[src/rtl/decoder_wr_burst_pkg.sv]
// Shared types and elaboration helpers for the burst write-strobe decoder.
// The FSM state encoding is fixed because the register bank debug view decodes it.
package decoder_pkg;

  typedef enum logic {
    IDLE  = 1'b0,
    BURST = 1'b1
  } state_t;

  // True when a one-hot vector of depth outputs is addressable with addr_w bits.
  function automatic bit onehot_fits(input int addr_w, input int depth);
    return (depth >= 1) && (depth <= (1 << addr_w));
  endfunction

endpackage

[src/rtl/decoder_wr_burst_if.sv]
// Command handshake and write-strobe bus between the command front-end and the decoder.
interface decoder_wr_burst_if #(
  parameter int ADDR_W = 3,
  parameter int DEPTH  = 6,
  parameter int LEN_W  = 4
);

  logic              i_valid;
  logic              o_ready;
  logic [ADDR_W-1:0] i_addr;
  logic [LEN_W-1:0]  i_len;
  logic              i_we;
  logic              i_clr;
  logic [DEPTH-1:0]  o_decoder;
  logic              o_busy;
  logic              o_done;
  logic              o_err;

  modport master (
    output i_valid, i_addr, i_len, i_we, i_clr,
    input  o_ready, o_decoder, o_busy, o_done, o_err
  );

  modport slave (
    input  i_valid, i_addr, i_len, i_we, i_clr,
    output o_ready, o_decoder, o_busy, o_done, o_err
  );

endinterface

[src/rtl/decoder_wr_burst_onehot.sv]
// Combinational enable-gated address to one-hot decoder; out-of-range addresses give all zeros.
// Also used on the register bank read path, so it carries no state.
module decoder_onehot #(
  parameter int ADDR_W = 3,
  parameter int DEPTH  = 6
) (
  input  logic              i_en,
  input  logic [ADDR_W-1:0] i_addr,
  output logic [DEPTH-1:0]  o_onehot
);

  // Only indices below DEPTH exist, so an address >= DEPTH matches no bit.
  for (genvar gi = 0; gi < DEPTH; gi++) begin : g_bit
    assign o_onehot[gi] = i_en && (i_addr == ADDR_W'(gi));
  end

endmodule

[src/rtl/decoder_wr_burst.sv]
// Burst write-strobe decoder: accepts a start/length command and emits one registered
// one-hot strobe per cycle over consecutive bank entries, wrapping at DEPTH.
module decoder_wr_burst
  import decoder_pkg::*;
#(
  parameter int ADDR_W = 3,
  parameter int DEPTH  = 6,
  parameter int LEN_W  = 4
) (
  input  logic               i_clk,
  input  logic               i_rst,
  decoder_wr_burst_if.slave  bus
);

  if (!onehot_fits(ADDR_W, DEPTH)) begin : g_bad_cfg
    $error("decoder_wr_burst: DEPTH must satisfy 1 <= DEPTH <= 2**ADDR_W");
  end

  localparam logic [ADDR_W:0]   DEPTH_EXT = (ADDR_W+1)'(DEPTH);
  localparam logic [ADDR_W-1:0] LAST_ADDR = ADDR_W'(DEPTH - 1);

  state_t            r_state;
  logic [ADDR_W-1:0] r_addr;
  logic [LEN_W-1:0]  r_count;
  logic              r_we;
  logic [DEPTH-1:0]  r_decoder;
  logic              r_busy;
  logic              r_done;
  logic              r_err;

  logic              w_last_beat;
  logic              w_ready;
  logic              w_accept;
  logic              w_in_range;
  logic [ADDR_W-1:0] w_next_addr;
  logic [ADDR_W-1:0] w_dec_addr;
  logic              w_dec_en;
  logic [DEPTH-1:0]  w_onehot;

  // An abort in the last beat blocks acceptance so the bank never sees a command race the clear.
  assign w_last_beat = (r_state == BURST) && (r_count == '0) && !bus.i_clr;
  assign w_ready     = (r_state == IDLE) || w_last_beat;
  assign w_accept    = bus.i_valid && w_ready;
  assign w_in_range  = {1'b0, bus.i_addr} < DEPTH_EXT;
  assign w_next_addr = (r_addr == LAST_ADDR) ? '0 : r_addr + 1'b1;

  // The strobe register is loaded from the address it will present, so both the
  // first beat (from the command) and later beats (from the stepped address) share one decoder.
  assign w_dec_addr = w_accept ? bus.i_addr : w_next_addr;
  assign w_dec_en   = w_accept ? bus.i_we : r_we;

  decoder_onehot #(
    .ADDR_W (ADDR_W),
    .DEPTH  (DEPTH)
  ) u_onehot (
    .i_en     (w_dec_en),
    .i_addr   (w_dec_addr),
    .o_onehot (w_onehot)
  );

  always_ff @(posedge i_clk or posedge i_rst) begin
    if (i_rst) begin
      r_state   <= IDLE;
      r_addr    <= '0;
      r_count   <= '0;
      r_we      <= 1'b0;
      r_decoder <= '0;
      r_busy    <= 1'b0;
      r_done    <= 1'b0;
      r_err     <= 1'b0;
    end else begin
      r_done <= 1'b0;
      r_err  <= 1'b0;
      if (w_accept) begin
        if (w_in_range) begin
          r_state   <= BURST;
          r_addr    <= bus.i_addr;
          r_count   <= bus.i_len;
          r_we      <= bus.i_we;
          r_decoder <= w_onehot;
          r_busy    <= 1'b1;
          r_done    <= (bus.i_len == '0);
        end else begin
          r_state   <= IDLE;
          r_decoder <= '0;
          r_busy    <= 1'b0;
          r_err     <= 1'b1;
        end
      end else if (r_state == BURST) begin
        if (bus.i_clr || (r_count == '0)) begin
          r_state   <= IDLE;
          r_decoder <= '0;
          r_busy    <= 1'b0;
        end else begin
          r_count   <= r_count - 1'b1;
          r_addr    <= w_next_addr;
          r_decoder <= w_onehot;
          r_done    <= (r_count == LEN_W'(1));
        end
      end
    end
  end

  assign bus.o_ready   = w_ready;
  assign bus.o_decoder = r_decoder;
  assign bus.o_busy    = r_busy;
  assign bus.o_done    = r_done;
  assign bus.o_err     = r_err;

endmodule

[src/flat_wrapper.sv]
// flat-port wrapper written by rule: the top's interface ports become plain ports
module decoder_wr_burst_flat import decoder_pkg::*;
#(
  parameter int ADDR_W = 3,
  parameter int DEPTH  = 6,
  parameter int LEN_W  = 4
)
  (i_clk, i_rst, bus_i_valid, bus_i_addr, bus_i_len, bus_i_we, bus_i_clr, bus_o_ready, bus_o_decoder, bus_o_busy, bus_o_done, bus_o_err);
  decoder_wr_burst_if #(.ADDR_W(ADDR_W), .DEPTH(DEPTH), .LEN_W(LEN_W)) bus_i ();
  input  logic i_clk;
  input  logic i_rst;
  input wire logic [$bits(bus_i.i_valid)-1:0] bus_i_valid;
  input wire logic [$bits(bus_i.i_addr)-1:0] bus_i_addr;
  input wire logic [$bits(bus_i.i_len)-1:0] bus_i_len;
  input wire logic [$bits(bus_i.i_we)-1:0] bus_i_we;
  input wire logic [$bits(bus_i.i_clr)-1:0] bus_i_clr;
  output wire logic [$bits(bus_i.o_ready)-1:0] bus_o_ready;
  output wire logic [$bits(bus_i.o_decoder)-1:0] bus_o_decoder;
  output wire logic [$bits(bus_i.o_busy)-1:0] bus_o_busy;
  output wire logic [$bits(bus_i.o_done)-1:0] bus_o_done;
  output wire logic [$bits(bus_i.o_err)-1:0] bus_o_err;
  assign bus_i.i_valid = bus_i_valid;
  assign bus_i.i_addr = bus_i_addr;
  assign bus_i.i_len = bus_i_len;
  assign bus_i.i_we = bus_i_we;
  assign bus_i.i_clr = bus_i_clr;
  assign bus_o_ready = bus_i.o_ready;
  assign bus_o_decoder = bus_i.o_decoder;
  assign bus_o_busy = bus_i.o_busy;
  assign bus_o_done = bus_i.o_done;
  assign bus_o_err = bus_i.o_err;
  decoder_wr_burst #(.ADDR_W(ADDR_W), .DEPTH(DEPTH), .LEN_W(LEN_W)) u_core (.i_clk(i_clk), .i_rst(i_rst), .bus(bus_i));
endmodule
[config.mk]
export PLATFORM = ihp-sg13g2
export DESIGN_NAME = decoder_wr_burst_flat
export DESIGN_NICKNAME = d
export VERILOG_FILES = /design/src/rtl/decoder_wr_burst_pkg.sv /design/src/rtl/decoder_wr_burst_if.sv /design/src/rtl/decoder_wr_burst_onehot.sv /design/src/rtl/decoder_wr_burst.sv /design/src/flat_wrapper.sv
export SDC_FILE = /design/constraint.sdc
export NUM_CORES = 1
export LEC_CHECK = 0
export BUFFER_PORTS_ARGS = -buffer_cell sg13g2_buf_2
export CAP_MARGIN = 40
export CORE_AREA = 30 30 93 96
export DETAILED_ROUTE_END_ITERATION = 7
export DIE_AREA = 0 0 123 126
export PLACE_DENSITY = 0.69
export SLEW_MARGIN = 25
export SYNTH_ARGS = -nofsm -noshare
export SYNTH_HDL_FRONTEND = slang
export SYNTH_SLANG_ARGS = --single-unit
[constraint.sdc]
create_clock -name i_clk -period 2.5 [get_ports i_clk]
set_input_delay 0.5 -clock i_clk [delete_from_list [all_inputs] [get_ports i_clk]]
set_output_delay 0.5 -clock i_clk [all_outputs]
set_load 0.05 [all_outputs]
---- Yosys cells after proc, flatten, opt, wreduce, memory -nomap -nowiden ----
Index checks and enable logic that the tools add are counted.
storage, ports and cells
  register bits ........................... 18
  output and inout bits ................... 10
cells by class
  $add $sub $neg .......................... 2
  $lt $le $gt $ge ......................... 1
  eq/ne operators ......................... 9
  mux-type cells .......................... 28
  bitwise gates (word level) .............. 1
  reductions and logical operators ........ 20
operator list
  kind                   count
  $mux W6                4
  $mux W3                6
  $mux W4                4
  $mux W1                14
  $eq A3 B3 Y1 const B   3
  $logic_and A1 B1 Y1    9
  $logic_not A4 Y1       2
  $eq A3 B2 Y1 const B   2
  $eq A4 B1 Y1 const B   1
  $reduce_and A2 Y1      2
  $reduce_bool A2 Y1     2
  $sub A4 B1 Y4 const B  1
  $add A3 B1 Y3 const B  1
  $eq A3 B1 Y1 const B   1
  $logic_not A3 Y1       1
  $lt A3 B3 Y1 const B   1
  $reduce_and A3 Y1      1
  $logic_or A1 B1 Y1     2
  $ne A2 B1 Y1 const B   1
  $ne A2 B2 Y1 const B   1
  $logic_not A1 Y1       1
  $not A1 Y1             1

---- Longest topological paths before layout ----
Gate-level depths: netlist of the first run.
  word-level depth ........................ 11
  gate-level depth with buffers ........... 7

---- Hierarchy ----
A second synthesis of the first run with hierarchy kept.
second synthesis, totals
  cell total of the unflattened synthesis .. 117
  area, all modules ....................... 1832.2 µm²
by module, submodules not included
  module            times used  cells an instance  area each (µm²)  seq. area each (µm²)
  decoder_wr_burst  1           106                1739.7           881.8
  decoder_onehot    1           11                 92.5             0.0

---- Least setup slack after synthesis of the first run ----
OpenSTA, ideal clock, no wires.
  kind .................................... flip-flop to output port
  start ................................... register u_core.r_count[0]
  end ..................................... output port bus_o_ready
  arrival time ............................ 0.908 ns
  required time ........................... 2.000 ns
  slack ................................... 1.092 ns
  stages on the path, launching flop included .. 4
  path through ............................ dfrbpq_1 -> buf_8 -> or4_2 -> o21ai_1
on the way
  word-level cells in the longest chain between the ends .. 4
ends and longest elaborated chain
  what                              RTL line                source
  start, declared                   decoder_wr_burst.sv:24  logic [LEN_W-1:0] r_count;
  start signal, assigned            decoder_wr_burst.sv:78  r_count <= bus.i_len;
  start signal, assigned            decoder_wr_burst.sv:95  r_count <= r_count - 1'b1;
  $logic_not A4 Y1                  decoder_wr_burst.sv:41  assign w_last_beat = (r_state == BURST) && (r_count == '0) && !bus.i_clr;
  $logic_and A1 B1 Y1 (2 in a row)  decoder_wr_burst.sv:41
  $logic_or A1 B1 Y1                decoder_wr_burst.sv:42  assign w_ready = (r_state == IDLE) || w_last_beat;
  end, declared                     flat_wrapper.sv:17      output wire logic [$bits(bus_i.o_ready)-1:0] bus_o_ready;
No other way between the ends.

---- Final worst setup path of the first run ----
Ends and elaborated chain as after synthesis.

==> results of run 1 <==
[power by group through the flow]
| stage | logic (mW) | registers, mW | clock network [mW] |
|---|---|---|---|
| 3_3_place_gp | 0.313 | 0.564 | 0 |
| 5_1_grt | 0.349 | 0.571 | 0.115 |
| 4_1_cts | 0.319 | 0.562 | 0.106 |
| 6_report | 0.318 | 0.563 | 0.103 |
| 3_5_place_dp | 0.317 | 0.568 | 0 |
| 2_1_floorplan | 0.226 | 0.593 | 0 |
[worst register-to-register path, stage by stage (launching register included)]
cell and delay, ns:
dfrbpq_1 0.24, nor4_2 0.30, a21o_2 0.22, buf_1 0.17, mux2_2 0.24, or2_1 0.12, o21ai_1 0.08
[sequential cells by signal (all words and copies together), names as in the netlist]
signal,count
u_core.bus.o_decoder,6
u_core.r_addr,3
u_core.r_we,1
u_core.r_state,1
u_core.bus.o_done,1
u_core.r_count,4
u_core.bus.o_err,1
u_core.bus.o_busy,1
[metal layers]
metal	track usage, %	share of wire (%)	vias up
Metal1	-	-	462
Metal3	4.30	39	14
Metal5	0	0	-
Metal2	8.90	59	385
Metal4	0	1.9	0
[logic make-up (layout without fill, tap and decap cells)]
logic type	Yosys count	count (layout)	share of synthesized area [%]
mux	4	4	4.15
compound gates	34	34	18.9
simple gates	45	45	22.7
buf+inv	10	41	5.16
flops	18	18	49.1
[layout by cell type, fill, tap and decap left out, drive strengths merged]
master / synthesis / routed
a21oi: 10 / 10
nor2b: 7 / 7
nand3: 2 / 2
and2: 1 / 1
nand4: 1 / 1
inv: 7 / 9
buf: 3 / 32
dfrbpq: 18 / 18
o21ai: 15 / 15
nor3: 2 / 2
mux2: 4 / 4
nand2b: 6 / 6
nand2: 11 / 11
a22oi: 5 / 5
nand3b: 1 / 1
or2: 2 / 2
nor2: 7 / 7
nor4: 4 / 4
or4: 1 / 1
a21o: 4 / 4
[cell type report]
cell class | count | area, um^2 | area share, %
Clock buffer | 5 | 45.4 | 2.23
Clock inverter | 2 | 10.9 | 0.536
Inverter | 7 | 38.1 | 1.88
Multi-Input combinational cell | 83 | 820 | 40.4
Sequential cell | 18 | 882 | 43.4
Timing Repair Buffer | 27 | 234 | 11.5
[per-stage QoR]
stage               cell area [um^2]  cells  hold slack [ns]  setup slack (ns)
floorplan                       1790    111            0.299              1.09
global placement                1970    135            0.273             0.916
finish                          2030    142            0.290             0.956
CTS                             2030    142            0.294             0.946
global route                    2030    142            0.308             0.881
detailed placement              1970    135            0.277             0.856
[worst max-delay path by stage]
stage,from,to
2_1_floorplan,u_core.r_count[0],bus_o_ready
3_3_place_gp,bus_i_valid,u_core.bus.o_decoder[5]
3_5_place_dp,bus_i_valid,u_core.bus.o_decoder[5]
4_1_cts,u_core.r_count[0],bus_o_ready
5_1_grt,u_core.r_count[0],bus_o_ready
6_report,u_core.r_count[0],bus_o_ready
==> impl_metrics.py, run 1 <==
metrics = {
    "worst_setup_path": {
        "crit_buf_inv": 2,
        "crit_family": "buffers and inverters",
        "cp_data_arrival_time_ns": 1.04,
        "worst_path_max_delay_cell": "or4_2",
        "cp_slowest_stage_delay_ns": 0.28,
        "crit_chain": "buf_1 > or4_2 > o21ai_1 > buf_2",
        "rr_startpoint": "u_core.r_count[1]",
        "critPathKind": "register to primary output",
        "worstSetupStartpointType": "register",
        "reg2reg_to": "u_core.bus.o_decoder[5]",
        "endpoint_kind": "primary output",
        "r2r_cells": 6,
        "required_ns": 2.00,
        "reg2reg_slack_ns": 1.01,
        "worst-path-max-fanout": 8,
        "crit_cells": 4,
    },
    "job": {
        "drv_cap": 0,
    },
    "floorplan": {
        "die_w_um": 123,
        "start_util_pct": 44.8,
        "core-area_mm2": 0.00401,
        "die_area_mm2": 0.0155,
        "rows": 17,
        "io_pins": 22,
        "nWellTaps": 0,
        "die_height_um": 126,
    },
    "sta": {
        "worst_pin_slew_ns": 0.306,
        "skew_ns": 0.00933,
        "layout_min_cycle_time_ns": 1.54,
        "drv_fanout": 0,
        "rsz0062_at_grt": "false",
        "worst_slew_margin_rel_pct": 87.8,
        "hold_violations": 0,
        "slew_viol_final": 0,
        "fmax_mhz": 648,
        "fin_setup_tns_ns": 0,
        "finalCritPeriodShare_pct": 61.7,
        "setup_viol": 0,
    },
    "clocking": {
        "cts_buffer_depth": 2,
        "post_cts_resized": 0,
        "cts_buffers": 5,
        "cts_tree": "built",
        "postCtsSetupBuffers": 0,
        "clockRootBuffer": "buf_2",
        "clk_latency_ns": 0.19,
        "cts_hold_buf": 0,
        "cts.sinks": 18,
        "clk_pin_slew_ns": 0.06,
        "htree_levels": 2,
    },
    "logic_synthesis": {
        "synth_area_per_cell_um2": 16.2,
        "yosys.area.top_type_share_pct": 49.1,
        "syn-num-nets": 123,
        "syn_area_mm2": 0.00179,
        "netlist_instances": 111,
        "ys.flop_type": "dfrbpq_1",
        "yosys_warnings": 1,
        "synth_top_cell_by_area": "dfrbpq_1",
        "synthTopCellsByCount": "dfrbpq_1, o21ai_1, nand2_1",
        "yosysSeqAreaShare_pct": 49.1,
        "synthTopCellsByArea": "dfrbpq_1, o21ai_1, a21oi_1, nand2_1, nor2b_1",
        "synth.distinct_cells": 25,
        "yosysMostFrequentCell": "dfrbpq_1",
        "ys_ff_latch": 18,
    },
    "route": {
        "wl_per_cell_um": 24.4,
        "route.metal3.wl_um": 1340,
        "drcViolationCount": 0,
        "first_iter_violations": 81,
        "wl_metal2_um": 2060,
        "wl_um": 3460,
        "wl_metal4_um": 65,
        "avgViaCountPerCell": 6.06,
        "firstDrtPassIters": 4,
        "ant_nets": 0,
        "vias": 861,
    },
    "place": {
        "io_buffers": 21,
        "dp_hpwl_um": 2810,
        "place_congestion": 0.487,
    },
    "finish": {
        "drive_gt1_share_pct": 21.8,
        "n_fill_cell": 250,
        "utilization_pct": 50.6,
        "nNetsFinal": 154,
        "area_delta_synth_final_pct": 13.1,
        "n_antenna_cell": 0,
    },
    "global_route": {
        "antenna_found_initial": 0,
        "grt_pass1_wl_um": 5270,
        "grt_usage_pct": 3.15,
        "grt_pass1_vias": 867,
        "overflow": 0,
        "grt_max_degree": 9,
    },
    "power_and_ir_drop": {
        "power.density_mw_per_mm2": 484,
        "fin_total_pwr_mw": 0.983,
        "p_clk_share_pct": 10.4,
        "p_seq_share_pct": 57.3,
        "power.switching_mw": 0.304,
        "power_report.internal_total_mw": 0.680,
        "swShare_pct": 30.9,
        "static-leakage-power_nw": 130,
        "p_comb_share_pct": 32.3,
        "vdd_drop_max_uv": 3360,
    },
    "outcome": {
        "outcome": "finished clean",
    },
    "hold_path": {
        "min_path_type": "register to register",
        "min_to": "u_core.bus.o_decoder[3]",
        "min_path_cells": 2,
        "worstHoldStart": "u_core.bus.o_decoder[3]",
    },
}
(Power assumes the default switching activity.)
==> inputs of run 2 (changes only) <==
--- a/config.mk
+++ b/config.mk
@@ -10,7 +10,7 @@
 export CORE_AREA = 30 30 93 96
 export DETAILED_ROUTE_END_ITERATION = 7
 export DIE_AREA = 0 0 123 126
-export PLACE_DENSITY = 0.69
+export PLACE_DENSITY = 0.72
 export SLEW_MARGIN = 25
 export SYNTH_ARGS = -nofsm -noshare
 export SYNTH_HDL_FRONTEND = slang
==> constraint.sdc (replaced) <==
create_clock -name i_clk -period 1.3 [get_ports i_clk]
set_input_delay 0.26 -clock i_clk [delete_from_list [all_inputs] [get_ports i_clk]]
set_output_delay 0.26 -clock i_clk [all_outputs]
set_load 0.05 [all_outputs]
==> run 2 against run 1 <==
  * Clock power increased by 100%
  * Count of clock-buffer cells in the layout is the same
  * Worst setup slack got worse by 0.90 ns
  * Final cell count increased by 2.8%
  * Global-route usage is 0.090 points higher
  * Critical path type unchanged
  * Critical endpoint unchanged
==> impl_metrics.py, run 2 (synthesis gave the netlist of run 1 again) <==
metrics = {
    "floorplan": {
        "die_height_um": 126,
        "die_w_um": 123,
        "io_pins": 22,
        "start_util_pct": 44.8,
        "die_area_mm2": 0.0155,
        "nWellTaps": 0,
        "rows": 17,
        "core-area_mm2": 0.00401,
    },
    "worst_setup_path": {
        "worst_path_max_delay_cell": "or4_2",
        "required_ns": 1.04,
        "endpoint_kind": "primary output",
        "reg2reg_to": "u_core.r_count[2]",
        "worst-path-max-fanout": 7,
        "reg2reg_slack_ns": 0.13,
        "worstSetupStartpointType": "register",
        "critPathKind": "register to primary output",
        "rr_startpoint": "u_core.r_count[1]",
        "crit_chain": "or4_2 > o21ai_1 > buf_4",
        "cp_slowest_stage_delay_ns": 0.27,
        "cp_data_arrival_time_ns": 0.98,
        "r2r_cells": 7,
    },
    "global_route": {
        "grt_usage_pct": 3.24,
        "overflow": 0,
        "grt_max_degree": 9,
        "antenna_found_initial": 0,
        "grt_pass1_vias": 873,
        "grt_pass1_wl_um": 5400,
    },
    "hold_path": {
        "min_to": "u_core.r_count[0]",
        "min_path_type": "input pin to register",
        "min_path_cells": 2,
        "worstHoldStart": "bus_i_len[0]",
    },
    "clocking": {
        "cts_tree": "built",
        "htree_levels": 2,
        "clockRootBuffer": "buf_2",
        "cts_buffers": 5,
        "clk_pin_slew_ns": 0.06,
        "cts_buffer_depth": 2,
        "cts.sinks": 18,
        "clk_latency_ns": 0.20,
    },
    "sta": {
        "finalCritPeriodShare_pct": 95.7,
        "skew_ns": 0.0118,
        "rsz0062_at_grt": "false",
        "worst_slew_margin_rel_pct": 88.8,
        "worst_pin_slew_ns": 0.282,
        "fmax_mhz": 804,
        "hold_violations": 0,
        "holdWs_ns": 0.262,
        "setup_viol": 0,
        "drv_fanout": 0,
        "fin_setup_tns_ns": 0,
        "slew_viol_final": 0,
        "layout_min_cycle_time_ns": 1.24,
    },
    "place": {
        "io_buffers": 21,
        "dp_hpwl_um": 2820,
        "placedInstanceArea_mm2": 0.00200,
        "dp_cells": 139,
        "place_congestion": 0.476,
    },
    "power_and_ir_drop": {
        "fin_total_pwr_mw": 1.92,
        "power.density_mw_per_mm2": 930,
        "static-leakage-power_nw": 129,
        "vdd_drop_max_uv": 10300,
    },
    "route": {
        "ant_nets": 0,
        "avgViaCountPerCell": 6.16,
        "firstDrtPassIters": 4,
        "first_iter_violations": 48,
        "vias": 899,
        "drcViolationCount": 0,
        "wl_per_cell_um": 24.1,
        "wl_um": 3520,
    },
    "finish": {
        "most-common-layout-cells": "buf_2, dfrbpq_1, o21ai_1, nand2_1",
        "nNetsFinal": 158,
        "n_antenna_cell": 0,
        "n_fill_cell": 242,
        "drive_gt1_share_pct": 22.6,
        "area_delta_synth_final_pct": 15.3,
        "layout_commonest_cell": "buf_2",
        "instances_no_fill": 146,
        "design_area_mm2": 0.00207,
        "largest_reg_flops": 6,
    },
    "job": {
        "drv_cap": 0,
    },
    "outcome": {
        "outcome": "finished clean",
    },
}
-- run 2: how the worst max path moves through the flow --
stage / from / cells after the start / endpoint / slack [ns]
finish: u_core.r_count[1] / 3 / bus_o_ready / 0.06
global route: u_core.r_count[1] / 3 / bus_o_ready / 0.0008
CTS: u_core.r_count[1] / 3 / bus_o_ready / 0.04
detailed placement: bus_i_valid / 7 / u_core.bus.o_decoder[3] / 0.1
global placement: bus_i_addr[1] / 8 / u_core.r_count[2] / 0.11
floorplan: u_core.r_count[0] / 6 / u_core.bus.o_decoder[5] / 0.12
-- run 2: per-stage QoR --
stage | worst slack, ns | util [%]
4_1_cts | 0.0384 | 51.4
3_3_place_gp | 0.112 | 50.0
6_report | 0.0557 | 51.6
2_1_floorplan | 0.117 | -
3_5_place_dp | 0.0967 | 50.0
5_1_grt | 0.000756 | 51.6
-- run 2: per-layer routing --
layer / routed length [um] / up-vias / global-route usage [%] / part of all wire (%)
Metal1: - / 471 / - / -
Metal2: 2130 / 413 / 9.47 / 61
Metal3: 1320 / 15 / 4.19 / 37
Metal4: 67 / 0 / 0 / 1.9
Metal5: 0 / - / 0 / 0
-- run 2: critical path: cells and delay by family, from the launching register on --
kind	cells	cell delay, ns
AND/OR/NAND/NOR	1	0.27
flip-flops	1	0.24
buffers and inverters	1	0.16
AO/OA/AOI/OAI	1	0.11
-- run 2: area by class of cell --
| class | instances | area [um^2] | area share [%] |
|---|---|---|---|
| repair buffers | 31 | 272 | 13.2 |
| clock buffers | 5 | 45.4 | 2.19 |
| clock inverters | 2 | 10.9 | 0.526 |
| flip-flops and latches | 18 | 882 | 42.6 |
| multi-input cells | 83 | 820 | 39.6 |
| inverters | 7 | 38.1 | 1.84 |
-- run 2: power breakdown --
group / internal [mW] / switching, mW
Sequential: 0.979 / 0.113
Clock: 0.0811 / 0.130
Combinational: 0.261 / 0.359
-- run 2: what timing repair did --
| action | CTS | global route |
|---|---|---|
| setup endpoints to repair | 0 | 2 |
| resized for setup | 0 | 2 |
| setup buffers | 0 | 0 |
| hold buffers | 0 | 0 |
==> inputs of run 3 (changes only) <==
--- a/config.mk
+++ b/config.mk
@@ -10,8 +10,10 @@
 export CORE_AREA = 30 30 93 96
 export DETAILED_ROUTE_END_ITERATION = 7
 export DIE_AREA = 0 0 123 126
-export PLACE_DENSITY = 0.72
+export MAX_ROUTING_LAYER = Metal4
+export PLACE_DENSITY = 0.73
 export SLEW_MARGIN = 25
 export SYNTH_ARGS = -nofsm -noshare
 export SYNTH_HDL_FRONTEND = slang
+export SYNTH_HIERARCHICAL = 1
 export SYNTH_SLANG_ARGS = --single-unit
==> run 3 against run 2 <==
  * Non-clock buffer count is the same
  * Clock skew shrank 0.00056 ns
  * Sequential cell count is the same
  * Final area grew 2.2%
  * Count of clock-buffer cells in the layout is the same
  * Combinational power grew 29%
  * Power grew 11%
  * Routed wire length grew 5.2%
  * Fmax grew 2.7%
  * Area after synthesis grew 2.1%
  * Sequential share of layout area shrank 0.57 points
  * Critical path type is now register to register
  * Critical endpoint is now u_core/bus.o_decoder[0]
  * Largest cell class unchanged
==> impl_metrics.py, run 3 <==
metrics = {
    "global_route": {
        "grt_pass1_wl_um": 5600,
        "grt_usage_pct": 4.69,
        "grt_pass1_vias": 902,
        "antenna_found_initial": 0,
        "overflow": 0,
        "grt_max_degree": 9,
    },
    "worst_setup_path": {
        "crit_family": "simple AND/OR/NAND/NOR gates",
        "endpoint_kind": "register",
        "required_ns": 1.38,
        "worst-path-max-fanout": 5,
        "crit_buf_inv": 1,
        "cp_data_arrival_time_ns": 1.29,
        "cp_slowest_stage_delay_ns": 0.22,
        "worstSetupStartpointType": "register",
        "critPathKind": "register to register",
        "crit_chain": "nor2_2 > and3_2 > or2_1 > o21ai_1 > nand2b_2 > nor3_1 > a22oi_1 > inv_1",
        "worst_path_max_delay_cell": "dfrbpq_2",
    },
    "place": {
        "placedInstanceArea_mm2": 0.00205,
        "place_congestion": 0.608,
        "io_buffers": 21,
        "dp_cells": 146,
        "dp_hpwl_um": 2940,
        "pre_cts_slack_ns": 0.0122,
    },
    "route": {
        "first_iter_violations": 78,
        "firstDrtPassIters": 4,
        "vias": 938,
        "ant_nets": 0,
        "drcViolationCount": 0,
        "wl_per_cell_um": 24.2,
        "avgViaCountPerCell": 6.13,
        "wl_um": 3700,
    },
    "power_and_ir_drop": {
        "vdd_drop_max_uv": 10500,
        "power.density_mw_per_mm2": 1010,
        "static-leakage-power_nw": 130,
        "fin_total_pwr_mw": 2.14,
    },
    "clocking": {
        "cts_buffers": 5,
        "clk_pin_slew_ns": 0.07,
        "cts.sinks": 18,
        "postCtsSetupBuffers": 0,
        "clockRootBuffer": "buf_2",
        "clk_latency_ns": 0.20,
        "cts_tree": "built",
        "cts_buffer_depth": 2,
        "htree_levels": 2,
    },
    "logic_synthesis": {
        "yosys_warnings": 5,
        "synth_top_cell_by_area": "dfrbpq_1",
        "netlist_instances": 117,
        "yosysSeqAreaShare_pct": 48.1,
        "syn_area_mm2": 0.00183,
        "yosys.area.top_type_share_pct": 48.1,
        "ys_ff_latch": 18,
        "synthTopCellsByArea": "dfrbpq_1, o21ai_1, inv_1, a22oi_1, nor3_1",
        "synth.distinct_cells": 27,
        "ys.flop_type": "dfrbpq_1",
        "synthTopCellsByCount": "dfrbpq_1, inv_1, o21ai_1",
        "syn-num-nets": 129,
        "synth_area_per_cell_um2": 15.7,
    },
    "finish": {
        "drive_gt1_share_pct": 26.8,
        "instances_no_fill": 153,
        "most-common-layout-cells": "buf_2, inv_1, o21ai_1, dfrbpq_1",
        "area_delta_synth_final_pct": 15.3,
        "nNetsFinal": 165,
        "layout_commonest_cell": "buf_2",
        "design_area_mm2": 0.00211,
        "largest_reg_flops": 6,
        "n_antenna_cell": 0,
        "n_fill_cell": 232,
        "utilization_pct": 52.7,
    },
    "hold_path": {
        "min_path_type": "input pin to register",
    },
    "job": {
        "drv_cap": 0,
    },
    "sta": {
        "layout_min_cycle_time_ns": 1.21,
        "fmax_mhz": 825,
        "setup_slack_ns": 0.0882,
        "skew_ns": 0.0112,
        "holdWs_ns": 0.260,
        "rsz0062_at_grt": "true",
        "slew_viol_final": 0,
        "setup_viol": 0,
        "fin_setup_tns_ns": 0,
        "drv_fanout": 0,
        "finalCritPeriodShare_pct": 93.2,
        "worst_pin_slew_ns": 0.273,
        "hold_violations": 0,
        "worst_slew_margin_rel_pct": 89.1,
    },
    "floorplan": {
        "rows": 17,
        "io_pins": 22,
        "die_height_um": 126,
        "die_area_mm2": 0.0155,
        "die_w_um": 123,
        "start_util_pct": 45.7,
        "core-area_mm2": 0.00401,
        "nWellTaps": 0,
    },
    "outcome": {
        "outcome": "finished clean",
    },
}
## run 3: final timing paths
path                                              start                 endpoint  slack (ns)  depth (start not counted)
worst max-delay path                  u_core/r_count[0]  u_core/bus.o_decoder[0]        0.09                          8
worst min-delay path                       bus_i_len[0]        u_core/r_count[0]        0.26                          3
worst max register to register        u_core/r_count[0]  u_core/bus.o_decoder[0]        0.09                          8
worst min register to register  u_core/bus.o_decoder[2]  u_core/bus.o_decoder[2]        0.31                          2
max in group asynchronous                         i_rst        u_core/r_count[1]        0.69                          3
min in group asynchronous                         i_rst              u_core/r_we        0.31                          2
## run 3: layout make-up
type / count / area, um^2 / share of cell area (%)
clock inverter: 2 / 10.9 / 0.515
timing repair buffer: 31 / 265 / 12.5
sequential: 18 / 889 / 42.1
clock buffer: 5 / 45.4 / 2.15
inverter: 19 / 109 / 5.15
multi-input combinational: 78 / 795 / 37.6
## run 3: where the power goes
group | total (mW) | switching, mW | internal [mW]
registers | 1.14 | 0.113 | 1.02
clock network | 0.210 | 0.129 | 0.0811
logic | 0.797 | 0.480 | 0.317
total | 2.14 | 0.722 | 1.42
## run 3: what timing repair did
item                                   CTS  global route
setup endpoints to repair                0             4
hold buffers                             0             0
gates resized for setup                  0             4
endpoints found under the hold margin    0             0
## run 3: cell families (layout without fill, tap and decap cells)
family,after synthesis,in the layout,synth area share [%]
and+or+nand+nor,42,42,21.9
AOI/OAI and AO/OA,32,32,17.4
DFF,18,18,48.1
muxes,4,4,4.06
buffers and inverters,21,57,8.52
## run 3: per-layer routing
metal / track usage [%] / wire [um]
Metal2: 9.11 / 2130
Metal3: 4.89 / 1510
Metal4: 0 / 63
Metal5: - / 0
## run 3: tightest hold or removal path, cell delays in order
cell and delay (ns):
buf_2 0.06, nand3_1 0.04, nand3_1 0.07
